<file path="src/rtl/game_types.sv">
// Shared types for the game FSM and the guess scorer.
package game_types;

    typedef enum logic [3:0] {
        S_IDLE,
        S_GUESS_D3,
        S_GUESS_D2,
        S_GUESS_D1,
        S_GUESS_D0,
        S_SHOW_RESULT,
        S_WIN,
        S_LOSE
    } state_t;

    typedef enum logic [1:0] {
        SC_IDLE,
        SC_SCAN,
        SC_WRITE
    } scan_state_t;

    typedef struct packed {
        logic [3:0][3:0] digits;
        logic [2:0]      a;
        logic [2:0]      b;
    } hist_entry_t;

    localparam int HIST_DEPTH_DEFAULT = 5;

endpackage

</file>
<file path="src/rtl/digit_match.sv">
// Compares one guess digit against the whole target vector.
module digit_match
    import game_types::*;
#(
    parameter int DIGITS = 4,
    parameter int IW     = (DIGITS > 1) ? $clog2(DIGITS) : 1
) (
    input  logic [3:0]              g_digit,
    input  logic [DIGITS-1:0][3:0]  t_vec,
    input  logic [IW-1:0]           pos,
    output logic                    hit_a,
    output logic                    hit_b
);

    always_comb begin
        hit_a = (t_vec[pos] == g_digit);
        hit_b = 1'b0;
        for (int j = 0; j < DIGITS; j++) begin
            if ((IW'(j) != pos) && (t_vec[j] == g_digit)) begin
                hit_b = 1'b1;
            end
        end
    end

endmodule

</file>
<file path="src/rtl/guess_scorer.sv">
// Scores each committed guess serially and keeps a browsable
// circular history of scored guesses.
module guess_scorer
    import game_types::*;
#(
    parameter int HIST_DEPTH = HIST_DEPTH_DEFAULT,
    parameter int DIGITS     = 4
) (
    input  logic       clk,
    input  logic       reset,
    input  state_t     current_state,
    input  logic [3:0] target [DIGITS],
    input  logic [3:0] guess [DIGITS],
    input  logic       browse_older,
    input  logic       browse_newer,
    output logic       busy,
    output logic       score_valid,
    output logic [2:0] a_count,
    output logic [2:0] b_count,
    output logic [2:0] hist_count,
    output logic [2:0] view_idx,
    output logic [3:0] view_guess [DIGITS],
    output logic [2:0] view_a,
    output logic [2:0] view_b
);

    localparam int IW = (DIGITS > 1) ? $clog2(DIGITS) : 1;
    localparam int PW = (HIST_DEPTH > 1) ? $clog2(HIST_DEPTH) : 1;

    scan_state_t            sc_state, sc_next;
    state_t                 prev_state;
    logic [DIGITS-1:0][3:0] g_snap, t_snap;
    logic [IW-1:0]          idx;
    logic [2:0]             acc_a, acc_b;
    logic [2:0]             acc_a_nxt, acc_b_nxt;
    logic                   hit_a, hit_b;
    logic                   trigger, clear, write_en;
    logic [PW-1:0]          wr_ptr, rd_ptr;
    logic [PW:0]            rd_sum;
    logic [2:0]             view_max;
    hist_entry_t            hist [HIST_DEPTH];
    hist_entry_t            ve;

    assign clear   = (current_state == S_IDLE);
    assign trigger = (prev_state == S_GUESS_D0) &&
                     ((current_state == S_SHOW_RESULT) ||
                      (current_state == S_WIN) ||
                      (current_state == S_LOSE));

    digit_match #(.DIGITS(DIGITS), .IW(IW)) u_match (
        .g_digit (g_snap[idx]),
        .t_vec   (t_snap),
        .pos     (idx),
        .hit_a   (hit_a),
        .hit_b   (hit_b)
    );

    assign acc_a_nxt = acc_a + {2'b00, hit_a};
    assign acc_b_nxt = acc_b + {2'b00, hit_b};

    always_comb begin
        sc_next  = sc_state;
        write_en = 1'b0;
        unique case (sc_state)
            SC_IDLE:  if (trigger) sc_next = SC_SCAN;
            SC_SCAN: begin
                if (idx == '0) begin
                    sc_next  = SC_WRITE;
                    write_en = !clear;
                end
            end
            SC_WRITE: sc_next = SC_IDLE;
            default:  sc_next = SC_IDLE;
        endcase
        if (clear) sc_next = SC_IDLE;
    end

    assign busy     = (sc_state != SC_IDLE);
    assign view_max = (hist_count == 3'd0) ? 3'd0 : hist_count - 3'd1;

    always_ff @(posedge clk or posedge reset) begin
        if (reset) begin
            sc_state    <= SC_IDLE;
            prev_state  <= S_IDLE;
            g_snap      <= '0;
            t_snap      <= '0;
            idx         <= '0;
            acc_a       <= '0;
            acc_b       <= '0;
            score_valid <= 1'b0;
            a_count     <= '0;
            b_count     <= '0;
            hist_count  <= '0;
            view_idx    <= '0;
            wr_ptr      <= '0;
            for (int i = 0; i < HIST_DEPTH; i++) hist[i] <= '0;
        end else begin
            sc_state    <= sc_next;
            prev_state  <= current_state;
            score_valid <= write_en;
            if (clear) begin
                hist_count <= '0;
                wr_ptr     <= '0;
                view_idx   <= '0;
                a_count    <= '0;
                b_count    <= '0;
            end else begin
                if (sc_state == SC_IDLE && trigger) begin
                    for (int i = 0; i < DIGITS; i++) begin
                        g_snap[i] <= guess[i];
                        t_snap[i] <= target[i];
                    end
                    acc_a <= '0;
                    acc_b <= '0;
                    idx   <= IW'(DIGITS - 1);
                end
                if (sc_state == SC_SCAN) begin
                    acc_a <= acc_a_nxt;
                    acc_b <= acc_b_nxt;
                    idx   <= idx - 1'b1;
                end
                if (write_en) begin
                    a_count      <= acc_a_nxt;
                    b_count      <= acc_b_nxt;
                    hist[wr_ptr] <= '{digits: g_snap,
                                      a: acc_a_nxt,
                                      b: acc_b_nxt};
                    wr_ptr <= (wr_ptr == PW'(HIST_DEPTH - 1)) ?
                              '0 : wr_ptr + 1'b1;
                    if (hist_count < 3'(HIST_DEPTH))
                        hist_count <= hist_count + 3'd1;
                end
                // A fresh score always snaps the view back to newest.
                if (write_en || sc_state == SC_WRITE) begin
                    view_idx <= '0;
                end else if (browse_older && !browse_newer) begin
                    if (view_idx < view_max) view_idx <= view_idx + 3'd1;
                end else if (browse_newer && !browse_older) begin
                    if (view_idx != 3'd0) view_idx <= view_idx - 3'd1;
                end
            end
        end
    end

    always_comb begin
        rd_sum = (PW+1)'(wr_ptr) + (PW+1)'(HIST_DEPTH - 1)
               - (PW+1)'(view_idx);
        if (rd_sum >= (PW+1)'(HIST_DEPTH))
            rd_ptr = PW'(rd_sum - (PW+1)'(HIST_DEPTH));
        else
            rd_ptr = PW'(rd_sum);
        ve = hist[rd_ptr];
        if (hist_count == 3'd0) ve = '0;
        for (int i = 0; i < DIGITS; i++) view_guess[i] = ve.digits[i];
        view_a = ve.a;
        view_b = ve.b;
    end

endmodule

</file>
<file path="config.mk">
export PLATFORM = ihp-sg13g2
export DESIGN_NAME = guess_scorer
export DESIGN_NICKNAME = d
export VERILOG_FILES = /design/src/rtl/game_types.sv /design/src/rtl/digit_match.sv /design/src/rtl/guess_scorer.sv
export SDC_FILE = /design/constraint.sdc
export NUM_CORES = 1
export LEC_CHECK = 0
export ABC_AREA = 1
export BUFFER_PORTS_ARGS = -buffer_cell sg13g2_buf_4
export CELL_PAD_IN_SITES_DETAIL_PLACEMENT = 1
export CELL_PAD_IN_SITES_GLOBAL_PLACEMENT = 2
export CORE_AREA = 25 25 282 183
export CTS_BUF_LIST = sg13g2_buf_16
export DETAILED_ROUTE_END_ITERATION = 8
export DIE_AREA = 0 0 307 208
export GPL_TIMING_DRIVEN = 0
export PLACE_DENSITY = 0.94
export SYNTH_ARGS = -nofsm -noshare
export SYNTH_HDL_FRONTEND = slang
export SYNTH_SLANG_ARGS = --single-unit
</file>
<file path="constraint.sdc">
create_clock -name clk -period 11.65 [get_ports clk]
set_input_delay 2.33 -clock clk [delete_from_list [all_inputs] [get_ports clk]]
set_output_delay 2.33 -clock clk [all_outputs]
set_load 0.05 [all_outputs]
</file>
<file path="ihp-sg13g2_excerpts/config.mk">
# Excerpt of ihp-sg13g2/config.mk
# A value set with ?= is a default, which the design's own settings replace.
export DONT_USE_CELLS += \
sg13g2_lgcp_1 \
sg13g2_sighold \
sg13g2_slgcp_1 \
sg13g2_dfrbp_2
export CORE_MARGIN ?= 17.5
export PLACE_DENSITY ?= 0.65
export MIN_ROUTING_LAYER    ?= Metal2
export MAX_ROUTING_LAYER    ?= Metal5
</file>
<file path="ihp-sg13g2_excerpts/tech.lef">
# Excerpt of ihp-sg13g2/lef/sg13g2_tech.lef
LAYER Metal1
  TYPE ROUTING ;
  DIRECTION HORIZONTAL ;
  PITCH 0.42 ;
  WIDTH 0.16 ;
END Metal1
LAYER Metal2
  TYPE ROUTING ;
  DIRECTION VERTICAL ;
  PITCH 0.48 ;
  WIDTH 0.20 ;
END Metal2
LAYER Metal3
  TYPE ROUTING ;
  DIRECTION HORIZONTAL ;
  PITCH 0.42 ;
  WIDTH 0.20 ;
END Metal3
LAYER Metal4
  TYPE ROUTING ;
  DIRECTION VERTICAL ;
  PITCH 0.48 ;
  WIDTH 0.20 ;
END Metal4
LAYER Metal5
  TYPE ROUTING ;
  DIRECTION HORIZONTAL ;
  PITCH 0.42 ;
  WIDTH 0.20 ;
END Metal5
# Excerpt of ihp-sg13g2/lef/sg13g2_stdcell.lef
SITE CoreSite
  CLASS CORE ;
  SIZE 0.48 BY 3.78 ;
END CoreSite
</file>
<file path="ihp-sg13g2_excerpts/setRC.tcl">
# Excerpt of ihp-sg13g2/setRC.tcl
# Resistance in kohm and capacitance in pF, per um of wire. Final timing uses extracted values instead.
set_layer_rc -layer Metal2 -resistance 2.53519E-03 -capacitance 1.69121E-04
set_layer_rc -layer Metal3 -resistance 1.54329E-03 -capacitance 1.82832E-04
set_layer_rc -layer Metal4 -resistance 6.31424E-04 -capacitance 1.66454E-04
set_layer_rc -layer Metal5 -resistance 6.84051E-04 -capacitance 8.57431E-05
set_wire_rc -signal -resistance 2.07259E-03 -capacitance 1.73072E-04
set_wire_rc -clock -resistance 2.48603E-03 -capacitance 1.44812E-04
</file>
<file path="ihp-sg13g2_excerpts/cells.lib">
/* Parts of the Liberty data used for synthesis and timing (excerpt, values as in the source).
   Cells: for some kinds of gate, the type with the most total area after synthesis (run 1). It also
   covers part of the worst setup path after synthesis (run 1). Delay tables are given for some arcs
   of that path, cut to the rows and columns near its slews and loads. Other cells, attributes and
   tables are omitted. */
/* ihp-sg13g2/lib/sg13g2_stdcell_typ_1p20V_25C.lib */
library (sg13g2_stdcell_typ_1p20V_25C) {
  delay_model : table_lookup;
  capacitive_load_unit (1,pf);
  leakage_power_unit : "1pW";
  time_unit : "1ns";
  voltage_unit : "1V";
  nom_temperature : 25;
  nom_voltage : 1.2;
  operating_conditions (sg13g2_stdcell_typ_1p20V_25C) {
    process : 1;
    temperature : 25;
    voltage : 1.2;
  }
  lu_table_template (TIMING_DELAY_7x7ds1) {
    variable_1 : input_net_transition;
    variable_2 : total_output_net_capacitance;
  }
  cell (sg13g2_a21oi_1) {
    area : 9.072;
    cell_leakage_power : 114.477;
    pin (Y) {
      direction : "output";
      function : "!((A1*A2)+B1)";
    }
    pin (A1) {
      direction : "input";
      capacitance : 0.00301392;
    }
    pin (A2) {
      direction : "input";
      capacitance : 0.00304949;
    }
    pin (B1) {
      direction : "input";
      capacitance : 0.00287829;
    }
  }
  cell (sg13g2_buf_8) {
    area : 23.5872;
    pin (X) {
      direction : "output";
      function : "A";
      timing () {
        related_pin : "A";
        timing_sense : positive_unate;
        timing_type : combinational;
        cell_rise (TIMING_DELAY_7x7ds1) {
          index_1 ("0.174, 0.3294");
          index_2 ("0.001, 0.1872");
          values ( \
            "0.118276, 0.194256", \
            "0.153844, 0.234287" \
          );
        }
      }
    }
    pin (A) {
      direction : "input";
      capacitance : 0.00856578;
    }
  }
  cell (sg13g2_dfrbpq_1) {
    area : 48.9888;
    cell_leakage_power : 510.516;
    pin (Q) {
      direction : "output";
      function : "IQ";
      timing () {
        related_pin : "CLK";
        timing_sense : non_unate;
        timing_type : rising_edge;
        cell_rise (TIMING_DELAY_7x7ds1) {
          index_1 ("0.0186, 0.0966, 0.174");
          index_2 ("0.039, 0.0648, 0.108");
          values ( \
            "0.264872, 0.336742, 0.456284", \
            "0.303134, 0.374646, 0.494267", \
            "0.328671, 0.400172, 0.519756" \
          );
        }
      }
    }
    pin (CLK) {
      direction : "input";
      capacitance : 0.00276968;
    }
    pin (D) {
      direction : "input";
      capacitance : 0.00141962;
    }
    pin (RESET_B) {
      direction : "input";
      capacitance : 0.00508666;
    }
    ff (IQ,IQN) {
      clear : "RESET_B'";
      clocked_on : "CLK";
      next_state : "D";
    }
  }
  cell (sg13g2_nand2_1) {
    area : 7.2576;
    cell_leakage_power : 81.2456;
    pin (Y) {
      direction : "output";
      function : "!(A*B)";
    }
    pin (A) {
      direction : "input";
      capacitance : 0.00288593;
    }
    pin (B) {
      direction : "input";
      capacitance : 0.00297812;
    }
  }
  cell (sg13g2_nand2_2) {
    area : 10.8864;
    pin (Y) {
      direction : "output";
      function : "!(A*B)";
      timing () {
        related_pin : "B";
        timing_sense : negative_unate;
        timing_type : combinational;
        cell_fall (TIMING_DELAY_7x7ds1) {
          index_1 ("0.0186, 0.0966");
          index_2 ("0.001, 0.0468");
          values ( \
            "0.0335398, 0.133185", \
            "0.0573555, 0.170153" \
          );
        }
      }
    }
    pin (A) {
      direction : "input";
      capacitance : 0.00559162;
    }
    pin (B) {
      direction : "input";
      capacitance : 0.00571313;
    }
  }
  cell (sg13g2_nor2_1) {
    area : 7.2576;
    cell_leakage_power : 82.9235;
    pin (Y) {
      direction : "output";
      function : "!(A+B)";
      timing () {
        related_pin : "A";
        timing_sense : negative_unate;
        timing_type : combinational;
        cell_rise (TIMING_DELAY_7x7ds1) {
          index_1 ("0.0186, 0.0966, 0.174");
          index_2 ("0.0234, 0.039, 0.0648, 0.108");
          values ( \
            "0.172917, 0.262696, 0.410879, 0.65908", \
            "0.20404, 0.294121, 0.442904, 0.691418", \
            "0.231196, 0.322426, 0.471306, 0.720053" \
          );
        }
      }
    }
    pin (A) {
      direction : "input";
      capacitance : 0.00304068;
    }
    pin (B) {
      direction : "input";
      capacitance : 0.00291906;
    }
  }
  cell (sg13g2_o21ai_1) {
    area : 9.072;
    cell_leakage_power : 126.64;
    pin (Y) {
      direction : "output";
      function : "!((A1+A2)*B1)";
      timing () {
        related_pin : "A1";
        timing_sense : negative_unate;
        timing_type : combinational;
        cell_rise (TIMING_DELAY_7x7ds1) {
          index_1 ("0.0186, 0.0966");
          index_2 ("0.001, 0.0234");
          values ( \
            "0.0668415, 0.223627", \
            "0.0953483, 0.256032" \
          );
        }
      }
    }
    pin (A1) {
      direction : "input";
      capacitance : 0.00337155;
    }
    pin (A2) {
      direction : "input";
      capacitance : 0.0033406;
    }
    pin (B1) {
      direction : "input";
      capacitance : 0.00320963;
    }
  }
}
</file>
Yosys cells after proc, flatten, opt, wreduce, memory -nomap -nowiden
Index checks and enable logic that the tools add are counted.
{ "classes": {"bitwise": 3, "n_mux": 44, "magnitude_cmp": 7, "addsub": 11, "n_reduce_logical": 33, "n_eq_ne": 18} }
{ "op_table": {"columns": ["operator", "n"], "rows": [
  ["110-bit bitwise mux", 1],
  ["22-bit 2-to-1 mux", 4],
  ["22-bit binary-select mux with 3-bit select", 1],
  ["22-bit demux with 3-bit select", 1],
  ["3-bit 2-to-1 mux", 21],
  ["4-bit == test", 5],
  ["4-bit binary-select mux with 2-bit select", 2],
  ["4-bit by 3-bit == test with 1-bit output (second input constant)", 4],
  ["2-bit 2-to-1 mux", 5],
  ["2-bit AND reduction", 5],
  ["2-bit nonzero test", 5],
  ["3-bit by 1-bit adder with 3-bit output (second input constant)", 3],
  ["1-bit logical AND", 9],
  ["4-bit >= comparator (second input constant)", 2],
  ["4-bit 2-to-1 mux", 2],
  ["3-bit NOT with 4-bit output", 2],
  ["4-bit nonzero test", 2],
  ["3-bit by 1-bit adder with 3-bit output", 2],
  ["1-bit 2-to-1 mux", 6],
  ["3-bit != test (second input constant)", 2],
  ["3-bit by 1-bit subtractor with 3-bit output (second input constant)", 2],
  ["3-bit by 3-bit adder with 4-bit output (second input constant)", 1],
  ["4-bit by 3-bit >= comparator with 1-bit output (second input constant)", 1],
  ["2-bit zero test", 2],
  ["other kinds (21)", 26]
]} }
{ "totals": {"in_bits": 40, "register_bits": 172, "word_cells": 165, "output_inout_bits": 36} }

Longest topological paths before layout
Gate-level depths: netlist (run 1).
{ "depth": {"word_depth": 11, "mapped_depth": 19, "ltp_nobuf": 16} }

Hierarchy
Synthesis (run 1) repeated with hierarchy kept, for this count alone.
{ "hier_totals": {"hier_cells": 1089, "area_unflattened_um2": 16389.3} }
{ "by_module_without_submodules": {"columns": ["mod", "area_each_um2", "seq_area_each_um2", "cells_each", "instances"], "rows": [
  ["guess_scorer", 15438.5, 8426.1, 988, 1],
  ["digit_match", 950.7, 0.0, 101, 1]
]} }

Worst setup path before layout (run 1)
No wires, ideal clock.
{ "synth_timing": {"kind": "flip-flop to output port", "from": "register view_idx[1]", "to": "output port view_guess[10] (netlist name)", "t_arrival_ns": 1.755, "stages_incl_launch_ff": 16, "path_slack_ns": 7.565, "path_buffers": 3, "required_time_ns": 9.320, "cell_sequence": "dfrbpq_1 -> buf_8 -> nand2_2 -> nand2_1 -> nand2b_2 -> o21ai_1 -> nand3_1 -> nand2_2 -> xnor2_1 -> buf_8 -> buf_8 -> nand2b_2 -> nand3_1 -> nand2_1 -> nand2_1 -> nor2_1"} }
{ "synth_rtl": {"columns": ["item", "line", "rtl"], "rows": [
  ["from (decl)", "guess_scorer.sv:21", "output logic [2:0] view_idx,"],
  ["from (signal assigned)", "guess_scorer.sv:137", "if (view_idx < view_max) view_idx <= view_idx + 3'd1;"],
  ["from (signal assigned)", "guess_scorer.sv:139", "if (view_idx != 3'd0) view_idx <= view_idx - 3'd1;"],
  ["to (decl)", "guess_scorer.sv:22", "output logic [3:0] view_guess [DIGITS],"]
]} }

Cells and area after synthesis (run 1), for the excerpt's cell types
{ "synth_cells_by_type": {"columns": ["cell", "n", "area_um2"], "rows": [
  ["dfrbpq_1", 172, 8426.1],
  ["nand2_1", 260, 1887.0],
  ["o21ai_1", 113, 1025.1],
  ["nor2_1", 99, 718.5],
  ["a21oi_1", 71, 644.1],
  ["buf_8", 14, 330.2],
  ["nand2_2", 13, 141.5],
  ["other types (23)", 346, 3224.0],
  ["all cells", 1088, 16396.6]
]} }

Worst setup path after synthesis (run 1), arc by arc
No wires, ideal clock.
{ "synth_launch": {"kind": "flip-flop to output port", "launch_clk_at_ns": 0.0000} }
{ "synth_arcs": {"columns": ["cell", "pins", "edge_in_out", "input_slew_ns", "fanout", "output_load_pF", "arc_delay_ns"], "rows": [
  ["dfrbpq_1", "CLK -> Q", "rise -> rise", 0.0000, 2, 0.0587, 0.3107],
  ["buf_8", "A -> X", "rise -> rise", 0.2446, 6, 0.0237, 0.1439],
  ["nand2_2", "B -> Y", "rise -> fall", 0.0358, 2, 0.0057, 0.0492],
  ["nand2_1", "A -> Y", "fall -> rise", 0.0333, 2, 0.0088, 0.0505],
  ["nand2b_2", "B -> Y", "rise -> fall", 0.0567, 3, 0.0091, 0.0575],
  ["o21ai_1", "A1 -> Y", "fall -> rise", 0.0463, 4, 0.0123, 0.1568],
  ["nand3_1", "B -> Y", "rise -> fall", 0.1570, 2, 0.0083, 0.1435],
  ["nand2_2", "A -> Y", "fall -> rise", 0.1065, 2, 0.0108, 0.0601],
  ["xnor2_1", "B -> Y", "rise -> fall", 0.0482, 1, 0.0084, 0.0844],
  ["buf_8", "A -> X", "fall -> fall", 0.0710, 8, 0.0453, 0.1038],
  ["buf_8", "A -> X", "fall -> fall", 0.0339, 10, 0.0552, 0.0895],
  ["nand2b_2", "B -> Y", "fall -> rise", 0.0364, 1, 0.0029, 0.0275],
  ["nand3_1", "A -> Y", "rise -> fall", 0.0248, 1, 0.0028, 0.0573],
  ["nand2_1", "A -> Y", "fall -> rise", 0.0521, 1, 0.0029, 0.0381],
  ["nand2_1", "A -> Y", "rise -> fall", 0.0412, 1, 0.0031, 0.0459],
  ["nor2_1", "A -> Y", "fall -> rise", 0.0436, 1, 0.0500, 0.3360]
]} }
{ "synth_capture": {"t_arrival_ns": 1.7547, "required_time_ns": 9.3200, "path_slack_ns": 7.5653} }

==> summary.txt, run 1 <==
Status
  – Status: finished with violations
  – Failing checks: fanout limit

Detailed routing
  – Antenna Nets Post-Route: 0
  – Number of vias per cell: 6.04
  – Metal3 routed wirelength: 21.2 mm
  – Initial drt markers: 319
  – Via count: 7891
  – Metal4 WL: 625 um
  – Drt wl/cell: 33.2 um
  – Total routed wirelength: 43.4 mm
  – DRC Markers: 0
  – First-pass detailed-route iteration total: 4
  – Metal2 wire length: 21.5 mm

Placement
  – HPWL Detailed: 34.0 mm
  – Routability Congestion: 0.504
  – IO Port Bufs: 75

Min path
  – Hold Crit Class: register to register
  – Hold Path End: hist[77]
  – Hold depth: 2
  – Worst Hold Launch: hist[77]

Timing
  – Fin Setup TNS: 0 ns
  – Fmax: 0.196 GHz
  – RSZ-0062 raised after global routing: false
  – Fin crit share: 43.8%
  – Max transition margin: 77.5%
  – Worst-Margin Slew: 0.564 ns
  – Setup-failing EPs final: 0
  – Fin crit period: 5.10 ns
  – Clock skew after layout: 0.00730 ns
  – Pins Over Slew Limit: 0
  – Pins over their fanout limit: 1
  – Final hold viol count: 0

Floorplan
  – Tapcell count: 0
  – Core Region: 0.0397 mm^2
  – Die Area: 0.0639 mm^2
  – Ports: 76
  – Die W: 307 um
  – Initial Util: 41.3%
  – Site row count: 41
  – Die span in y: 208 um

Setup path
  – Worst path arrival time: 2.77 ns
  – CP Capture Type: output pin
  – Worst R2R Setup Slack: 9.43 ns
  – Critical path class: register to output pin
  – R2r startpoint: idx[0]
  – R2R cell count: 13
  – WP data required: 9.32 ns
  – Critical R2R Capture: hist[0]
  – Setup crit start kind: register
  – Critical-path maximum fanout: 8

Clock tree
  – Clk Latency, worst-skew pair: 0.29 ns
  – Clock sink count: 172
  – Root Buffer: buf_16
  – Inserted Clock Buffers: 49
  – CTS H-tree depth: 5
  – Post-CTS Hold Fix Bufs: 0
  – Clock buffer depth: 3
  – TritonCTS clock tree: built
  – Reg clk slew, reported paths: 0.02 ns
  – Post CTS Setup Buffer Count: 0
  – Post-CTS resize count: 0

Global routing
  – Vias in the first global route: 8654
  – Initial antenna violation count: 0
  – Gr ovfl total: 0
  – First-pass GRT wire length: 65.4 mm
  – Largest net degree at the start of global routing: 17
  – All-Layer GR Usage: 9.09%

Run
  – Max_cap viols: 0

Cells and area
  – Layout Area Growth over Synthesis: 24.2%
  – Inserted Diodes: 0
  – Final nets: 1336
  – Ratio of cells with drive above 1 in the final layout: 16.2%

Logic synthesis
  – Main flop type after synthesis: dfrbpq_1
  – Yosys cell types: 30
  – Register area share after synthesis: 51.4%
  – Top post-synthesis cells by count: nand2_1, dfrbpq_1, o21ai_1
  – Synth area leader: dfrbpq_1
  – Cell with the most instances after synthesis: nand2_1
  – Syn Area/Cell: 15.1 um^2
  – Syn Nets: 1128
  – Mapped Cells: 1088
  – Synth Warn #: 1
  – Area of the mapped netlist: 0.0164 mm^2
  – Number of synthesized register bits: 172
  – Post-synth top area share: 51.4%
  – Synth area leaders: dfrbpq_1, nand2_1, o21ai_1, nand3_1, nor2_1
[per-layer routing]
metal	GRT usage [%]	vias up	part of all wire (%)
Metal4	0.0137	4	1.4
Metal2	20.9	3728	50
Metal3	16.0	75	49
Metal5	0	-	0.18
Metal1	-	4084	-
[state kept, by name (all words and copies together) (netlist names)]
signal,cells
hist_count,3
acc_b,3
a_count,3
acc_a,3
sc_state,2
view_idx,3
t_snap,16
prev_state,4
score_valid,1
idx,2
wr_ptr,3
g_snap,16
hist,110
b_count,3
[critical path: stages (launching register included)]
cell      delay (ns)
dfrbpq_1        0.20
buf_8           0.09
nand2_2         0.06
nand2_1         0.07
nand2b_2        0.07
o21ai_1         0.22
nand3_1         0.19
nand2_2         0.08
nand2_2         0.06
nand2_2         0.05
buf_8           0.08
buf_1           0.22
nand2b_2        0.21
buf_8           0.14
buf_1           0.23
nor2b_2         0.09
a21oi_1         0.09
nor2_1          0.17
buf_4           0.18
[area by class of cell]
cell class	instances	area [um^2]
fill	2667	19400
sequential	172	8430
multi-input combinational	782	6820
clock buffer	49	2220
timing repair buffer	157	1680
buffer	65	755
inverter	69	396
clock inverter	12	65.3
[worst max-delay path by stage]
stage          slack, ns  depth (start not counted)        start             to
2_1_floorplan       6.19                          1        reset     a_count[0]
3_3_place_gp        4.83                          2        reset       hist[44]
3_5_place_dp        6.96                         18  view_idx[1]      view_a[1]
4_1_cts             6.55                         18  view_idx[1]  view_guess[6]
5_1_grt             6.37                         18  view_idx[1]  view_guess[6]
6_report            6.55                         18  view_idx[1]  view_guess[6]
[cells in the final DEF, fill, tap and decap left out, types with 11 or more instances in the layout]
| cell type | count |
|---|---|
| nand2b_2 | 13 |
| buf_1 | 118 |
| nand2_1 | 260 |
| dfrbpq_1 | 172 |
| nor2b_2 | 19 |
| buf_4 | 80 |
| buf_8 | 14 |
| nor2_1 | 99 |
| inv_1 | 76 |
| nand2_2 | 13 |
| nand2b_1 | 42 |
| xnor2_1 | 11 |
| nor2b_1 | 15 |
| buf_16 | 49 |
| nand3_1 | 87 |
| a21oi_1 | 71 |
| o21ai_1 | 113 |
[cell families (layout without fill, tap and decap cells)]
| family | count (synthesis) | count (layout) | synth area share, % |
|---|---|---|---|
| xor+xnor | 14 | 14 | 1.24 |
| flops | 172 | 172 | 51.4 |
| mux | 9 | 9 | 0.996 |
| simple gates | 568 | 568 | 28.7 |
| compound gates | 191 | 191 | 10.7 |
| buf+inv | 134 | 352 | 7.02 |
[through the flow]
| step | area, um^2 | util [%] | hold slack [ns] | setup slack [ns] | instances |
|---|---|---|---|---|---|
| CTS | 20400 | 51.3 | 0.287 | 6.55 | 1306 |
| global placement | 17500 | 44.0 | 0.274 | 4.83 | 1163 |
| finish | 20400 | 51.3 | 0.286 | 6.55 | 1306 |
| floorplan | 16400 | - | 0.266 | 6.19 | 1088 |
| detailed placement | 18100 | 45.5 | 0.280 | 6.96 | 1245 |
| global route | 20400 | 51.3 | 0.299 | 6.37 | 1306 |
Power of run 1 is not shown: default switching activity piles up to over one toggle a cycle in this logic, so the estimate is an artifact.
==> inputs of run 2 (changes only) <==
--- a/config.mk
+++ b/config.mk
@@ -9,12 +9,12 @@
 export BUFFER_PORTS_ARGS = -buffer_cell sg13g2_buf_4
 export CELL_PAD_IN_SITES_DETAIL_PLACEMENT = 1
 export CELL_PAD_IN_SITES_GLOBAL_PLACEMENT = 2
-export CORE_AREA = 25 25 282 183
+export CORE_AREA = 25 25 291 188
 export CTS_BUF_LIST = sg13g2_buf_16
 export DETAILED_ROUTE_END_ITERATION = 8
-export DIE_AREA = 0 0 307 208
+export DIE_AREA = 0 0 316 213
 export GPL_TIMING_DRIVEN = 0
-export PLACE_DENSITY = 0.94
+export PLACE_DENSITY = 0.89
 export SYNTH_ARGS = -nofsm -noshare
 export SYNTH_HDL_FRONTEND = slang
 export SYNTH_SLANG_ARGS = --single-unit
==> constraint.sdc (replaced) <==
create_clock -name clk -period 5 [get_ports clk]
set_input_delay 1 -clock clk [delete_from_list [all_inputs] [get_ports clk]]
set_output_delay 1 -clock clk [all_outputs]
set_load 0.05 [all_outputs]
==> summary.txt, run 2 (same netlist as run 1, synthesis figures left out) <==
Status
  – Status: finished with violations
  – Failing checks: fanout limit

Setup path
  – WP data required: 4.00 ns
  – Crit-path cells: buf_8 > nand2_2 > inv_1 > nor2_1 > nand2_1 > nand3_1 > nand3_1 > nand2_2 > nand2_2 > nand2_2 > buf_8 > buf_1 > nand2b_2 > buf_8 > buf_1 > nor2b_2 > a21oi_1 > nor2_1 > buf_4
  – Critical path class: register to output pin
  – CP Capture Type: output pin
  – Buf/Inv on CP: 7
  – Slowest stage delay, CP: 0.26 ns
  – CP top delay family: simple AND/OR/NAND/NOR gates
  – Slowest-stage cell, CP: buf_1
  – Setup crit start kind: register
  – Most numerous cell on the critical path: nand2_2
  – Worst path arrival time: 2.72 ns
  – Critical-path maximum fanout: 8

Cells and area
  – Final Core Density: 48.4%
  – Post-route insts no fill: 1308
  – Ratio of cells with drive above 1 in the final layout: 16.2%
  – Inserted Diodes: 0
  – Final nets: 1338
  – Layout Area Growth over Synthesis: 24.3%
  – Most frequent cells in the layout: nand2_1, dfrbpq_1, buf_1
  – Top flop regs: hist (110), g_snap (16), t_snap (16)
  – Register with the most flip-flops: hist
  – Final instance area: 0.0204 mm^2
  – Commonest non-fill, non-tap cell in the layout: nand2_1
  – Max reg flops: 110

Clock tree
  – Reg clk slew, reported paths: 0.02 ns
  – TritonCTS clock tree: built
  – Post-CTS resize count: 0
  – Clk Latency, worst-skew pair: 0.29 ns
  – Clock buffer depth: 3
  – Post CTS Setup Buffer Count: 0
  – Inserted Clock Buffers: 49
  – Post-CTS Hold Fix Bufs: 0
  – Root Buffer: buf_16
  – CTS H-tree depth: 5
  – Clock sink count: 172

Timing
  – Pins Over Slew Limit: 0
  – Fin Hold WS: 0.283 ns
  – Fin crit period: 3.72 ns
  – Fmax: 0.269 GHz
  – Fin crit share: 74.5%
  – RSZ-0062 raised after global routing: false
  – Pins over their fanout limit: 1
  – Setup-failing EPs final: 0
  – Final hold viol count: 0
  – Max transition margin: 79.8%
  – Worst-Margin Slew: 0.507 ns
  – Clock skew after layout: 0.00790 ns

Placement
  – IO Port Bufs: 75
  – HPWL Detailed: 34.4 mm
  – Routability Congestion: 0.496
  – Placed cell area: 0.0181 mm^2
  – Number of cells in the design after placement: 1247

Floorplan
  – Core Region: 0.0421 mm^2
  – Ports: 76
  – Die Area: 0.0673 mm^2
  – Die span in y: 213 um
  – Tapcell count: 0
  – Initial Util: 38.9%
  – Site row count: 42
  – Die W: 316 um

Detailed routing
  – DRC Markers: 0
  – Total routed wirelength: 44.1 mm
  – Number of vias per cell: 6.12
  – Initial drt markers: 366
  – Antenna Nets Post-Route: 0
  – Via count: 8002
  – Drt wl/cell: 33.7 um
  – First-pass detailed-route iteration total: 4

Global routing
  – Vias in the first global route: 8823
  – Gr ovfl total: 0
  – Largest net degree at the start of global routing: 17
  – All-Layer GR Usage: 8.70%
  – First-pass GRT wire length: 66.1 mm
  – Initial antenna violation count: 0

Min path
  – Hold Crit Class: register to register

Run
  – Max_cap viols: 0
run 2: worst min-delay path, cell delays in order (launching register included):
cell	delay, ns
dfrbpq_1	0.17
nand2_1	0.04
o21ai_1	0.04
run 2: metrics by stage:
| stage | TNS, ns | setup WS [ns] |
|---|---|---|
| final | 0 | 1.28 |
| after global routing | 0 | 1.10 |
| after CTS | 0 | 1.29 |
| after detailed placement | 0 | 1.68 |
| after global placement | -75.65 | -0.553 |
| after floorplan | 0 | 0.869 |
run 2: cell type report:
class,count,area [um^2]
fillers,2829,21800
flip-flops and latches,172,8430
multi-input cells,782,6820
clock buffers,49,2220
repair buffers,159,1700
plain buffers,65,755
inverters,69,396
clock inverters,12,65.3
run 2: layer usage:
metal / GRT usage, % / routed length (um)
Metal2: 18.9 / 21000
Metal3: 15.9 / 22100
Metal4: 0.242 / 882
Metal5: 0 / 38
run 2: path summary, 6_finish.rpt:
check / start / to / slack (ns) / depth (start not counted)
max: view_idx[1] / view_guess[15] / 1.28 / 19
min: hist[77] / hist[77] / 0.28 / 2
max reg2reg: idx[0] / hist[10] / 2.79 / 12
min reg2reg: hist[77] / hist[77] / 0.28 / 2
max in group asynchronous: reset / hist[48] / 3.09 / 6
min in group asynchronous: reset / g_snap[8] / 1.30 / 4
Power of run 2 is left out for the same reason.
